`src/rtl/serial_addsub_ctrl.sv`:
```
// Bit-serial adder/subtractor: one full-adder cell is stepped over WIDTH cycles, LSB first,
// behind a start/done handshake. Results are committed only on the final bit.
module serial_addsub_ctrl #(
    parameter int WIDTH = 8
) (
    input  logic             clk,
    input  logic             rst,
    input  logic             start,
    input  logic             sub,
    input  logic [WIDTH-1:0] a,
    input  logic [WIDTH-1:0] b,
    output logic             busy,
    output logic             done,
    output logic [WIDTH-1:0] sum,
    output logic             cout,
    output logic             ovf
);

    localparam int CW = (WIDTH > 1) ? $clog2(WIDTH) : 1;

    localparam logic [1:0] IDLE = 2'd0;
    localparam logic [1:0] RUN  = 2'd1;
    localparam logic [1:0] DONE = 2'd2;

    logic [1:0]       state;
    logic [WIDTH-1:0] op_a;
    logic [WIDTH-1:0] op_b;
    logic [WIDTH-1:0] res;
    logic             carry;
    logic [CW-1:0]    count;

    logic ha_s;
    logic ha_c;
    logic bit_s;
    logic carry_n;
    logic last_bit;

    // Full adder as two half adders plus carry OR.
    assign ha_s     = op_a[0] ^ op_b[0];
    assign ha_c     = op_a[0] & op_b[0];
    assign bit_s    = ha_s ^ carry;
    assign carry_n  = ha_c | (ha_s & carry);
    assign last_bit = (count == CW'(WIDTH - 1));

    assign busy = (state == RUN);
    assign done = (state == DONE);

    always_ff @(posedge clk or posedge rst) begin
        if (rst) begin
            state <= IDLE;
            op_a  <= '0;
            op_b  <= '0;
            res   <= '0;
            carry <= 1'b0;
            count <= '0;
            sum   <= '0;
            cout  <= 1'b0;
            ovf   <= 1'b0;
        end else begin
            case (state)
                IDLE, DONE: begin
                    if (start) begin
                        // Subtraction is a + ~b + 1: invert B and seed the carry with 1.
                        op_a  <= a;
                        op_b  <= sub ? ~b : b;
                        carry <= sub;
                        count <= '0;
                        state <= RUN;
                    end else begin
                        state <= IDLE;
                    end
                end
                RUN: begin
                    op_a  <= op_a >> 1;
                    op_b  <= op_b >> 1;
                    res   <= {bit_s, res[WIDTH-1:1]};
                    carry <= carry_n;
                    if (last_bit) begin
                        // On the MSB step, carry still holds the carry into the MSB.
                        sum   <= {bit_s, res[WIDTH-1:1]};
                        cout  <= carry_n;
                        ovf   <= carry ^ carry_n;
                        state <= DONE;
                    end else begin
                        count <= count + CW'(1);
                    end
                end
                default: state <= IDLE;
            endcase
        end
    end

endmodule

```
`config.mk`:
```
export PLATFORM = asap7
export DESIGN_NAME = serial_addsub_ctrl
export DESIGN_NICKNAME = d
export VERILOG_FILES = /design/src/rtl/serial_addsub_ctrl.sv
export SDC_FILE = /design/constraint.sdc
export NUM_CORES = 1
export LEC_CHECK = 0
export BUFFER_PORTS_ARGS = -buffer_cell BUFx2_ASAP7_75t_R
export CORE_ASPECT_RATIO = 0.7
export CORE_MARGIN = 1.2
export CORE_UTILIZATION = 45
export CORNER = BC
export CTS_CLUSTER_DIAMETER = 20
export DETAILED_ROUTE_END_ITERATION = 8
export PLACE_DENSITY = 0.76
export RECOVER_POWER = 25
export SETUP_SLACK_MARGIN = 30.0
export SYNTH_ARGS = -nofsm -noshare
export SYNTH_HDL_FRONTEND = slang
export SYNTH_SLANG_ARGS = --single-unit
```
`constraint.sdc`:
```
# times in ps, capacitances in fF
create_clock -name clk -period 230 [get_ports clk]
set_input_delay 11.5 -clock clk [delete_from_list [all_inputs] [get_ports clk]]
set_output_delay 11.5 -clock clk [all_outputs]
set_load 1 [all_outputs]
```
; After elaboration in Yosys (flattened, before gate mapping)
; Cells that the tools add are included.
; Widths: inputs -> output; s select.
[op_classes]
add_sub_neg = 1
multipliers = 0
div = 0
order_cmp = 0
n_eq_ne = 6
n_shift = 0
mux = 13
n_bitwise = 7
reduce_logical = 6
[ops]
columns = cell, n
row1 = $pmux 8 s2, 2
row2 = $mux 8, 3
row3 = $not 8->8, 1
row4 = $mux 3, 2
row5 = $pmux 3 s2, 1
row6 = $ne 2x2->1 const B, 2
row7 = $pmux 2 s2, 1
row8 = $reduce_and 2->1, 2
row9 = $add 3x1->3 const B, 1
row10 = $eq 3x3->1 const B, 1
row11 = $reduce_and 3->1, 1
row12 = $xor 1x1->1, 3
row13 = $and 1x1->1, 2
row14 = $eq 2x1->1 const B, 1
row15 = $eq 2x2->1 const B, 1
row16 = $logic_not 2->1, 1
row17 = $mux 1, 2
row18 = $mux 2, 1
row19 = $ne 2x1->1 const B, 1
row20 = $pmux 1 s2, 1
row21 = $reduce_bool 2->1, 1
row22 = $reduce_or 2->1, 1
row23 = $or 1x1->1, 1
[word_totals]
reg_bits = 40
latchBits = 0
ram_bits = 0
mem_bits_ro = 0
inputBits = 20
output_inout_bits = 12
word_cells = 42
mem_count = 0

; Depth between registers and ports, before layout
; Gate-level depths: netlist (run 1).
[logic_depth]
ltp_word = 4
mapped_depth = 6
mapped_depth_nobuf = 5

; Least setup slack after synthesis (run 1)
; Ideal clock, no wire load.
[synth_timing]
kind = register -> register
startpoint = register count[0]
endpoint = register ovf
setup_ps = 14.6
t_arrival_ps = 145.2
required_ps = 215.4
slack_ps = 70.1
path_stages_with_launch = 6
path_buffers = 1
period_less_slack_ps = 159.9
path_cell_list = DFFASRHQNx1 -> OR3x1 -> OR3x1 -> BUFx6f -> INVx8 -> OA21x2
[synth_between]
elab_chain_cells = 2
[synth_lines]
columns = item, line_no
row1 = "start, declared", 30  ; logic [CW-1:0] count;
row2 = "start signal, assigned", 85  ; count <= count + CW'(1);
row3 = $eq 3x3->1, 43  ; assign last_bit = (count == CW'(WIDTH - 1));
row4 = $reduce_and 2->1 (no line), --
row5 = "end signal, assigned", 82  ; ovf <= carry ^ carry_n;
row6 = "end, declared", 16  ; output logic ovf
; Every way passes these cells.
; A chain may end at the register's enable or synchronous reset.

; Worst setup path in the final report (run 1)
[layout_timing]
startpoint = register count[2]
endpoint = register sum[7]
[layout_between]
elab_chain_cells = 2
[layout_lines]
columns = item, line_no
row1 = $eq 3x3->1, 43
row2 = $reduce_and 2->1 (no line), --
row3 = "end signal, assigned", 80  ; sum <= {bit_s, res[WIDTH-1:1]};
row4 = "end, declared", 14  ; output logic [WIDTH-1:0] sum,
; Every way passes these cells.

==> flow_metrics.tcl, run 1 <==
set metrics [dict create \
    cp-start-kind "flip-flop" \
    cts.clk_slew.worst_paths_ps 28 \
    cts_resized 0 \
    max_freq_mhz 5350 \
    synthCells 181 \
    drive_gt1_share_pct 30.2 \
    yosysUniqueCellTypes 26 \
    synth_adder_area_share_pct 0.720 \
    insertion_delay_ps 39 \
    finalHoldViolCount 0 \
    grt_max_degree 40 \
    grt_usage_pct 6.11 \
    whs_path_depth 3 \
    clock_tree.root_cell "BUFx2" \
    synthSimpleGateAreaFrac_pct 11.6 \
    ant_nets 0 \
    start_util_pct 46.6 \
    cp_slowest_stage_delay_ps 60 \
    min_period_ps 187 \
    syn_area_per_cell_sq_um 0.157 \
    clockBufferDepth 2 \
    status "completed" \
    die_area_sq_um 107 \
    utilization_pct 56.8 \
    ys_warn_count 1 \
    via_per_inst 6.33 \
    crit_path_frequent_cell "OR3x1" \
    cts_sinks 39 \
    numCtsBuffers 5 \
    clock_skew_ps 4.06 \
    wl_per_cell_um 1.58 \
    tightest_slew_ps 134 \
    diodes 0 \
    hpwl_um 349 \
    async_flop_share_pct 100 \
    timing.max_cap.violations 0 \
    finalSetupTns_ps 0 \
    synth_compound_gate_area_share_pct 19.7 \
    rsz0062_at_grt "false" \
    fin_crit_sh_pct 81.3 \
    nets 285 \
    synth_comb_area_leader "compound AO/OA/AOI/OAI gates" \
    pin_count 32 \
    wl_m2_um 213 \
    critPathArrivalTime_ps 213 \
    leakagePower_nw 15.5 \
    area_growth_pct 22.1 \
    synth_area_sq_um 28.3 \
    finalSetupViolCount 0 \
    worstPathCellList "OR3x1 -> OR3x1 -> BUFx3 -> AOI21x1" \
    hp-class "input port to flip-flop" \
    die_h_um 9.04 \
    vias 1981 \
    cts_tree "built" \
    critPathMaxFanout 7 \
    dr_wl_m3_um 216 \
    gr-total-overflow 0 \
    die_w_um 11.9 \
    placed_cells 293 \
    synth_seq_cells 39 \
    worstSetupPathType "flip-flop to flip-flop" \
    powerDensity_nw_per_um2 35400 \
    grt_pass1_vias 1793 \
    htreeDepth 2 \
    synth_xor_area_share_pct 5.66 \
    routed-wl-m4_um 53 \
    slew_violations 0 \
    end_kind "flip-flop" \
    io_buffers 31 \
    reg2regPathDepth 4 \
    wirelength_um 495 \
    drcViolationCount 0 \
    seq_area_frac_synth_pct 52.2 \
    grt_pass1_wl_um 842 \
    crit_required_ps 256 \
    num_rows 24 \
    core_sq_um 60.9 \
    dr.pass1.iters 4 \
    maxSlewHeadroom_pct 58.0 \
    gp_congestion 0.527 \
    ys.flop_type "DFFASRHQNx1" \
    cp_slowest_cell "DFFASRHQNx1" \
    drt_iter0_drc 42 \
    layoutNonFillerInstCount 313 \
    vdd_ir_drop_max_uv 8390 \
]
-- through the flow --
step                      hold WS [ps]  cell area, sq um  setup slack [ps]  total power [W]
after floorplan                   16.9              30.0              70.1          0.00101
after global placement            29.0              33.2              51.6          0.00109
after detailed placement          29.0              33.2              49.9          0.00110
after CTS                         2.70              34.6              44.5          0.00123
after global routing             0.183              34.6              36.8          0.00128
final                             3.23              34.6              43.1          0.00122
-- power by group --
group | internal [W] | switching [W] | leakage (nW) | total (W)
Combinational | 0.000280 | 0.000307 | 10.5 | 0.000587
Sequential | 0.000429 | 0.0000815 | 4.59 | 0.000511
Clock | 0.0000399 | 0.0000869 | 0.359 | 0.000127
-- Yosys cell counts, types with 3 or more instances --
cell,n,share of area (%)
AOI21x1,17,7.0
XOR2x2,10,5.7
BUFx2,7,1.8
INVx1,32,4.9
INVx2,3,0.62
AO32x1,10,4.1
OR3x1,3,0.93
DFFASRHQNx1,39,52
AND3x1,15,4.6
AO21x1,9,2.8
AO221x1,8,4.1
AND4x1,9,3.2
-- logic make-up (layout without fill, tap and decap cells) --
| logic type | after synthesis | in the layout |
|---|---|---|
| xor+xnor | 10 | 10 |
| fa+ha+maj | 1 | 1 |
| other cells | 1 | 39 |
| buf+inv | 48 | 94 |
| compound gates | 48 | 48 |
| flops | 39 | 39 |
| simple gates | 34 | 34 |
-- area by class of cell --
cell class	instances	area [sq um]
Fill cell	332	26.3
Sequential cell	39	14.8
Multi-Input combinational cell	93	10.7
Timing Repair Buffer	50	3.75
Inverter	36	1.72
Tie cell	39	1.71
Tap cell	48	1.40
Clock buffer	6	0.437
Clock inverter	2	0.146
-- path summary, 6_finish.rpt --
check,startpoint,endpoint,slack [ps]
setup / recovery,count[2],sum[7],43
hold / removal,b[7],op_b[7],3
setup reg to reg,count[2],sum[7],43
hold reg to reg,sum[0],sum[0],39
max in group asynchronous,rst,op_b[6],182
min in group asynchronous,rst,ovf,19
-- layout by cell type, fill, tap and decap left out, drive strengths merged --
master | synthesis | routed
AND2 | 2 | 2
AND3 | 15 | 15
AND4 | 9 | 9
AO21 | 9 | 9
AO221 | 8 | 8
AO32 | 10 | 10
AOI21 | 17 | 17
BUF | 12 | 56
DFFASRHQN | 39 | 39
FA | 1 | 1
INV | 36 | 38
NAND2 | 2 | 2
NOR3 | 1 | 1
OA21 | 2 | 2
OA211 | 1 | 1
OAI22 | 1 | 1
OR3 | 3 | 3
OR4 | 2 | 2
TIEHI | 1 | 39
XOR2 | 10 | 10
-- per-layer routing --
layer	share of wire [%]	global-route usage [%]
M7	0	0
M5	2.4	1.73
M4	11	2.28
M6	0	0
M3	44	10.6
M2	43	15.4
-- flip-flops by register name, summed over array words and instances, names as in the netlist --
signal	count
ovf	1
count	3
sum	8
res	7
carry	1
op_a	8
state	2
cout	1
op_b	8
-- worst max-delay path, delay by kind of cell (launching register included) --
family          cells  cell delay [ps]
flops               1               60
simple gates        2               71
buf+inv             1               29
compound gates      1               11
-- timing repair --
action / CTS / global route
setup endpoints to repair: 1 / 0
hold buffers: 11 / 0
setup buffers: 1 / 0
hold endpoints to repair: 48 / 0
Note: power is estimated with default switching activity, not from simulation.
==> run 2: changes to the inputs <==
Settings changed: ABC_AREA set to 1, PLACE_DENSITY 0.76 to 0.75.
Clock period 230 ps to 180 ps, I/O delays scaled along.
==> run 2 against run 1 <==
Compared with the run above:
- worst hold slack worse by 0.74 ps
- sequential power up 15%
- sequential share of layout area fell by 6.0 points
- clock skew shrank 0.55 ps
- combinational power is 79% higher
- die area rose by 5.9%
- synthesized cell count increased by 12%
- final area is 16% higher
- routed wire length is 8.9% higher
- global-route usage fell by 0.17 points
- largest power group unchanged
- highest routed layer unchanged
==> flow_metrics.tcl, run 2 <==
set metrics [dict create \
    worstSetupPathType "flip-flop to flip-flop" \
    ys_warn_count 1 \
    clock_skew_ps 3.51 \
    end_kind "flip-flop" \
    via_per_inst 5.71 \
    vias 2094 \
    fillers 330 \
    rsz0062_at_grt "true" \
    reg_top3 "op_a x8, op_b x8, sum x8" \
    drcViolationCount 0 \
    wl_per_cell_um 1.47 \
    vdd_ir_drop_max_uv 11200 \
    placed_cells 318 \
    cp-start-kind "flip-flop" \
    die_w_um 12.2 \
    die_area_sq_um 114 \
    powerDensity_nw_per_um2 45900 \
    yosysUniqueCellTypes 20 \
    crit_required_ps 207 \
    pin_count 32 \
    min_period_ps 160 \
    m4_usage_pct 2.05 \
    diodes 0 \
    cts_tree "built" \
    seq_area_frac_synth_pct 48.4 \
    finalSetupTns_ps 0 \
    synth_seq_cells 39 \
    max_freq_mhz 6230 \
    cts.clk_slew.worst_paths_ps 28 \
    maxSlewHeadroom_pct 56.3 \
    synthCells 203 \
    nets 339 \
    final_cell_mix "BUFx2, NAND2x1, DFFASRHQNx1, TIEHIx1, INVx1" \
    gp_congestion 0.512 \
    hpwl_um 354 \
    drive_gt1_share_pct 33.2 \
    die_h_um 9.29 \
    wirelength_um 539 \
    grt_usage_pct 5.94 \
    syn_area_per_cell_sq_um 0.150 \
    drt_iter0_drc 42 \
    grt_max_degree 40 \
    io_buffers 31 \
    core_sq_um 63.3 \
    synth_top_area_share_pct 48.4 \
    clockBufferDepth 2 \
    critPathMaxFanout 6 \
    status "completed" \
    hold_ws_ps 2.50 \
    numCtsBuffers 5 \
    slew_violations 0 \
    grt_pass1_wl_um 889 \
    ys.flop_type "DFFASRHQNx1" \
    start_util_pct 48.2 \
    htreeDepth 2 \
    synth_common_cells "NAND2x1, DFFASRHQNx1, INVx1, OAI21x1" \
    grt_util_m3_pct 10.5 \
    cts_sinks 39 \
    ant_nets 0 \
    layoutNonFillerInstCount 367 \
    leakagePower_nw 19.7 \
    synth.area.top_cells "DFFASRHQNx1, NAND2x1, OAI21x1, INVx1, XOR2x2" \
    insertion_delay_ps 40 \
    final_common_cell "BUFx2" \
    tightest_slew_ps 140 \
    critPathArrivalTime_ps 187 \
    yosysMostFrequentCell "NAND2x1" \
    utilization_pct 63.6 \
    clock_tree.root_cell "BUFx2" \
    hp-class "input port to flip-flop" \
    finalHoldViolCount 0 \
    synth_top_cell_by_area "DFFASRHQNx1" \
    grt.busiest_layer "M2" \
    timing.max_cap.violations 0 \
    grt_pass1_vias 1968 \
    num_rows 24 \
    synth_area_sq_um 30.5 \
    dr.pass1.iters 3 \
    fin_crit_sh_pct 89.1 \
    async_flop_share_pct 100 \
    finalSetupViolCount 0 \
    use_m2_pct 14.6 \
    area_growth_pct 31.9 \
    gr-total-overflow 0 \
]
run 2: repair_timing:
item / 4_1_cts / 5_1_grt
setup buffers: 8 / 4
pin swaps: 3 / 5
cloned: 1 / 2
resized for setup: 6 / 12
hold buffers: 26 / 0
setup endpoints to repair: 33 / 31
endpoints found under the hold margin: 56 / 0
run 2: where the power goes:
group	internal (W)	leakage [nW]	switching, W
clock	0.000103	0.647	0.000112
sequential	0.000509	4.36	0.0000804
combinational	0.000448	14.7	0.000597
run 2: path summary, 6_finish.rpt:
kind	cells past startpoint	slack [ps]	startpoint	end
hold reg to reg	1	38	res[1]	sum[0]
setup reg to reg	6	20	state[0]	op_b[2]
min in group asynchronous	4	12	rst	res[7]
setup / recovery	6	20	state[0]	op_b[2]
max in group asynchronous	4	132	rst	op_b[1]
hold / removal	5	2	a[6]	op_a[6]
run 2: critical path: stages, from the launching register on:
cell and delay (ps):
DFFASRHQNx1 57, NOR2x2 22, BUFx6f 19, NOR2x2 11, BUFx6f 18, NAND2x1 9
NAND3x1 10
run 2: layout make-up:
cell class / instances / area, sq um / area share (%)
clock inverters: 1 / 0.0729 / 0.181
well taps: 48 / 1.40 / 3.48
tie cells: 39 / 1.71 / 4.24
repair buffers: 79 / 6.62 / 16.4
inverters: 38 / 1.76 / 4.38
multi-input cells: 116 / 13.2 / 32.7
flip-flops and latches: 39 / 14.8 / 36.7
clock buffers: 7 / 0.773 / 1.92
run 2: cells by family (layout without fill, tap and decap cells):
group                    Yosys count  after routing  synth area share (%)
flip-flops                        39             39                  48.4
adder cells (fa/ha/maj)            1              1                 0.669
AO/OA/AOI/OAI                     47             47                  18.1
AND/OR/NAND/NOR                   58             59                  18.7
buffers and inverters             48            125                  9.22
XOR/XNOR                           9              9                  4.73
other                              1             39                 0.143
run 2: metrics by stage:
step	total power, W	instance area [sq um]	setup slack (ps)
3_5_place_dp	0.00144	35.5	24.3
2_1_floorplan	0.00135	32.3	30.5
4_1_cts	0.00177	39.3	19.1
3_3_place_gp	0.00143	35.5	26.6
6_report	0.00185	40.3	19.6
5_1_grt	0.00192	40.3	12.4
run 2: metal layers:
metal	wire length [um]	vias to the layer above	part of all wire, %
M7	0	-	0
M6	0	0	0
M5	22	0	4.1
M4	46	21	8.5
M3	238	98	44
M2	232	1162	43
M1	-	813	-
==> run 3: changes to the inputs <==
Clock period 180 ps to 175 ps, I/O delays scaled along.
==> run 3 against run 2 <==
Compared with the run above:
- clock power shrank 26%
- count of clock-buffer cells in the layout down 2
- worst hold slack worse by 0.60 ps
- worst setup slack lost 0.30 ps
- combinational power up 6%
- final cell count is 0.82% higher
- register-to-register slack barely moved
- die area is the same
- sequential share of layout area decreased by 0.33 points
- power rose by 1.6%
- non-clock buffer count up 4
- sequential power rose by 3%
==> flow_metrics.tcl, run 3 (synthesized netlist as in run 2, its figures left out) <==
set metrics [dict create \
    status "completed" \
    vdd_ir_drop_max_uv 12800 \
    max_freq_mhz 6420 \
    hp-class "input port to flip-flop" \
    gp_congestion 0.527 \
    die_w_um 12.2 \
    routed-wl-m4_um 54 \
    cp_slowest_cell "DFFASRHQNx1" \
    dp_slack_ps 18.1 \
    layoutNonFillerInstCount 370 \
    wl_per_cell_um 1.43 \
    clock_skew_ps 3.64 \
    die_h_um 9.29 \
    cts_sinks 39 \
    dpl_cell_area_sq_um 35.5 \
    multi_input_area_sq_um 13.5 \
    io_buffers 31 \
    drive_gt1_share_pct 35.7 \
    clockBufferDepth 2 \
    cp-start-kind "flip-flop" \
    crit_required_ps 201 \
    finalSetupTns_ps 0 \
    startpoint "state[0]" \
    die_area_sq_um 114 \
    fin_crit_sh_pct 89.0 \
    diodes 0 \
    finalHoldViolCount 0 \
    fillers 321 \
    numCtsBuffers 5 \
    final_common_cell "BUFx2" \
    cts.clk_slew.worst_paths_ps 26 \
    slew_violations 0 \
    drcViolationCount 0 \
    layout_setup_ws_ps 19.3 \
    dr_wl_m3_um 234 \
    drt_iter0_drc 78 \
    reg_top3 "op_a x8, op_b x8, sum x8" \
    end_kind "flip-flop" \
    wl_m2_um 214 \
    nets 343 \
    path_buf_inv 2 \
    worstPathCellList "NOR2x2 -> BUFx6f -> NOR2x2 -> BUFx6f -> NAND2x1 -> NAND3x1" \
    vias 2074 \
    fin_area_sq_um 40.6 \
    grt_max_degree 40 \
    powerDensity_nw_per_um2 46300 \
    clock_tree.root_cell "BUFx2" \
    core_sq_um 63.3 \
    reg2reg_from "state[0]" \
    cp_slowest_stage_delay_ps 57 \
    start_util_pct 48.2 \
    leakagePower_nw 20.2 \
    cpLargestDelayFamily "flip-flops" \
    tightest_slew_ps 135 \
    dr.pass1.iters 4 \
    insertion_delay_ps 40 \
    cts_tree "built" \
    htreeDepth 2 \
    rsz0062_at_grt "true" \
    pin_count 32 \
    register_area_sq_um 14.8 \
    area_growth_pct 33.1 \
    grt_pass1_wl_um 889 \
    final_cell_mix "BUFx2, DFFASRHQNx1, TIEHIx1" \
    finalSetupViolCount 0 \
    hpwl_um 357 \
    ant_nets 0 \
    wirelength_um 528 \
    grt_pass1_vias 1971 \
    hp-start "a[0]" \
    critPathArrivalTime_ps 182 \
    via_per_inst 5.61 \
    gr-total-overflow 0 \
    maxSlewHeadroom_pct 57.9 \
    worstSetupPathType "flip-flop to flip-flop" \
    critPathMaxFanout 6 \
    num_rows 24 \
    grt_usage_pct 6.03 \
    fin_total_pwr_w 0.00188 \
    min_period_ps 156 \
    timing.max_cap.violations 0 \
    placed_cells 318 \
]
## run 3: changes by cell type in the layout (fill, tap and decap cells not counted), sizes merged
cell,delta
INV,+1
BUF,+2
## run 3: metal layers
layer  up-vias  part of all wire, %  global-route usage, %
M1         820                    -                      -
M6           0                    0                      0
M5           0                  4.7                   2.81
M2        1108                   41                   14.4
M3         126                   44                   10.8
M7           -                    0                      0
M4          20                   10                   1.71
## run 3: where the power goes
| group | switching [W] | internal [W] |
|---|---|---|
| Clock | 0.000114 | 0.0000458 |
| Combinational | 0.000636 | 0.000478 |
| Sequential | 0.0000836 | 0.000524 |
## run 3: worst min-delay path, cell delays in order
cell and delay, ps:
BUFx2 10, BUFx2 12, BUFx2 13, AOI22x1 7, NAND2x1 6
## run 3: final timing paths
check / end / slack (ps) / cells after the start
worst max-delay path: op_b[2] / 19 / 6
max in group asynchronous: op_b[5] / 129 / 4
worst min register to register: sum[0] / 39 / 1
worst max register to register: op_b[2] / 19 / 6
min in group asynchronous: sum[6] / 10 / 4
worst min-delay path: op_a[0] / 2 / 5
## run 3: area by class of cell
cell class | instances | share of cell area (%)
Timing Repair Buffer | 83 | 17.0
Inverter | 38 | 4.45
Tie cell | 39 | 4.20
Multi-Input combinational cell | 116 | 33.2
Sequential cell | 39 | 36.4
Tap cell | 48 | 3.44
Clock buffer | 5 | 0.897
Clock inverter | 2 | 0.395
## run 3: per-stage QoR
stage,util [%],hold slack [ps]
2_1_floorplan,-,9.67
3_3_place_gp,56.0,23.0
3_5_place_dp,56.0,23.3
4_1_cts,63.2,0.956
5_1_grt,64.2,0.0273
6_report,64.2,1.90
## run 3: repair_timing
| item | in CTS | in global routing |
|---|---|---|
| pin swaps | 13 | 7 |
| hold buffers | 26 | 0 |
| cloned | 2 | 0 |
| endpoints found under the setup margin | 34 | 34 |
| endpoints found under the hold margin | 56 | 0 |
| gates resized for setup | 19 | 8 |
| setup buffers | 13 | 4 |
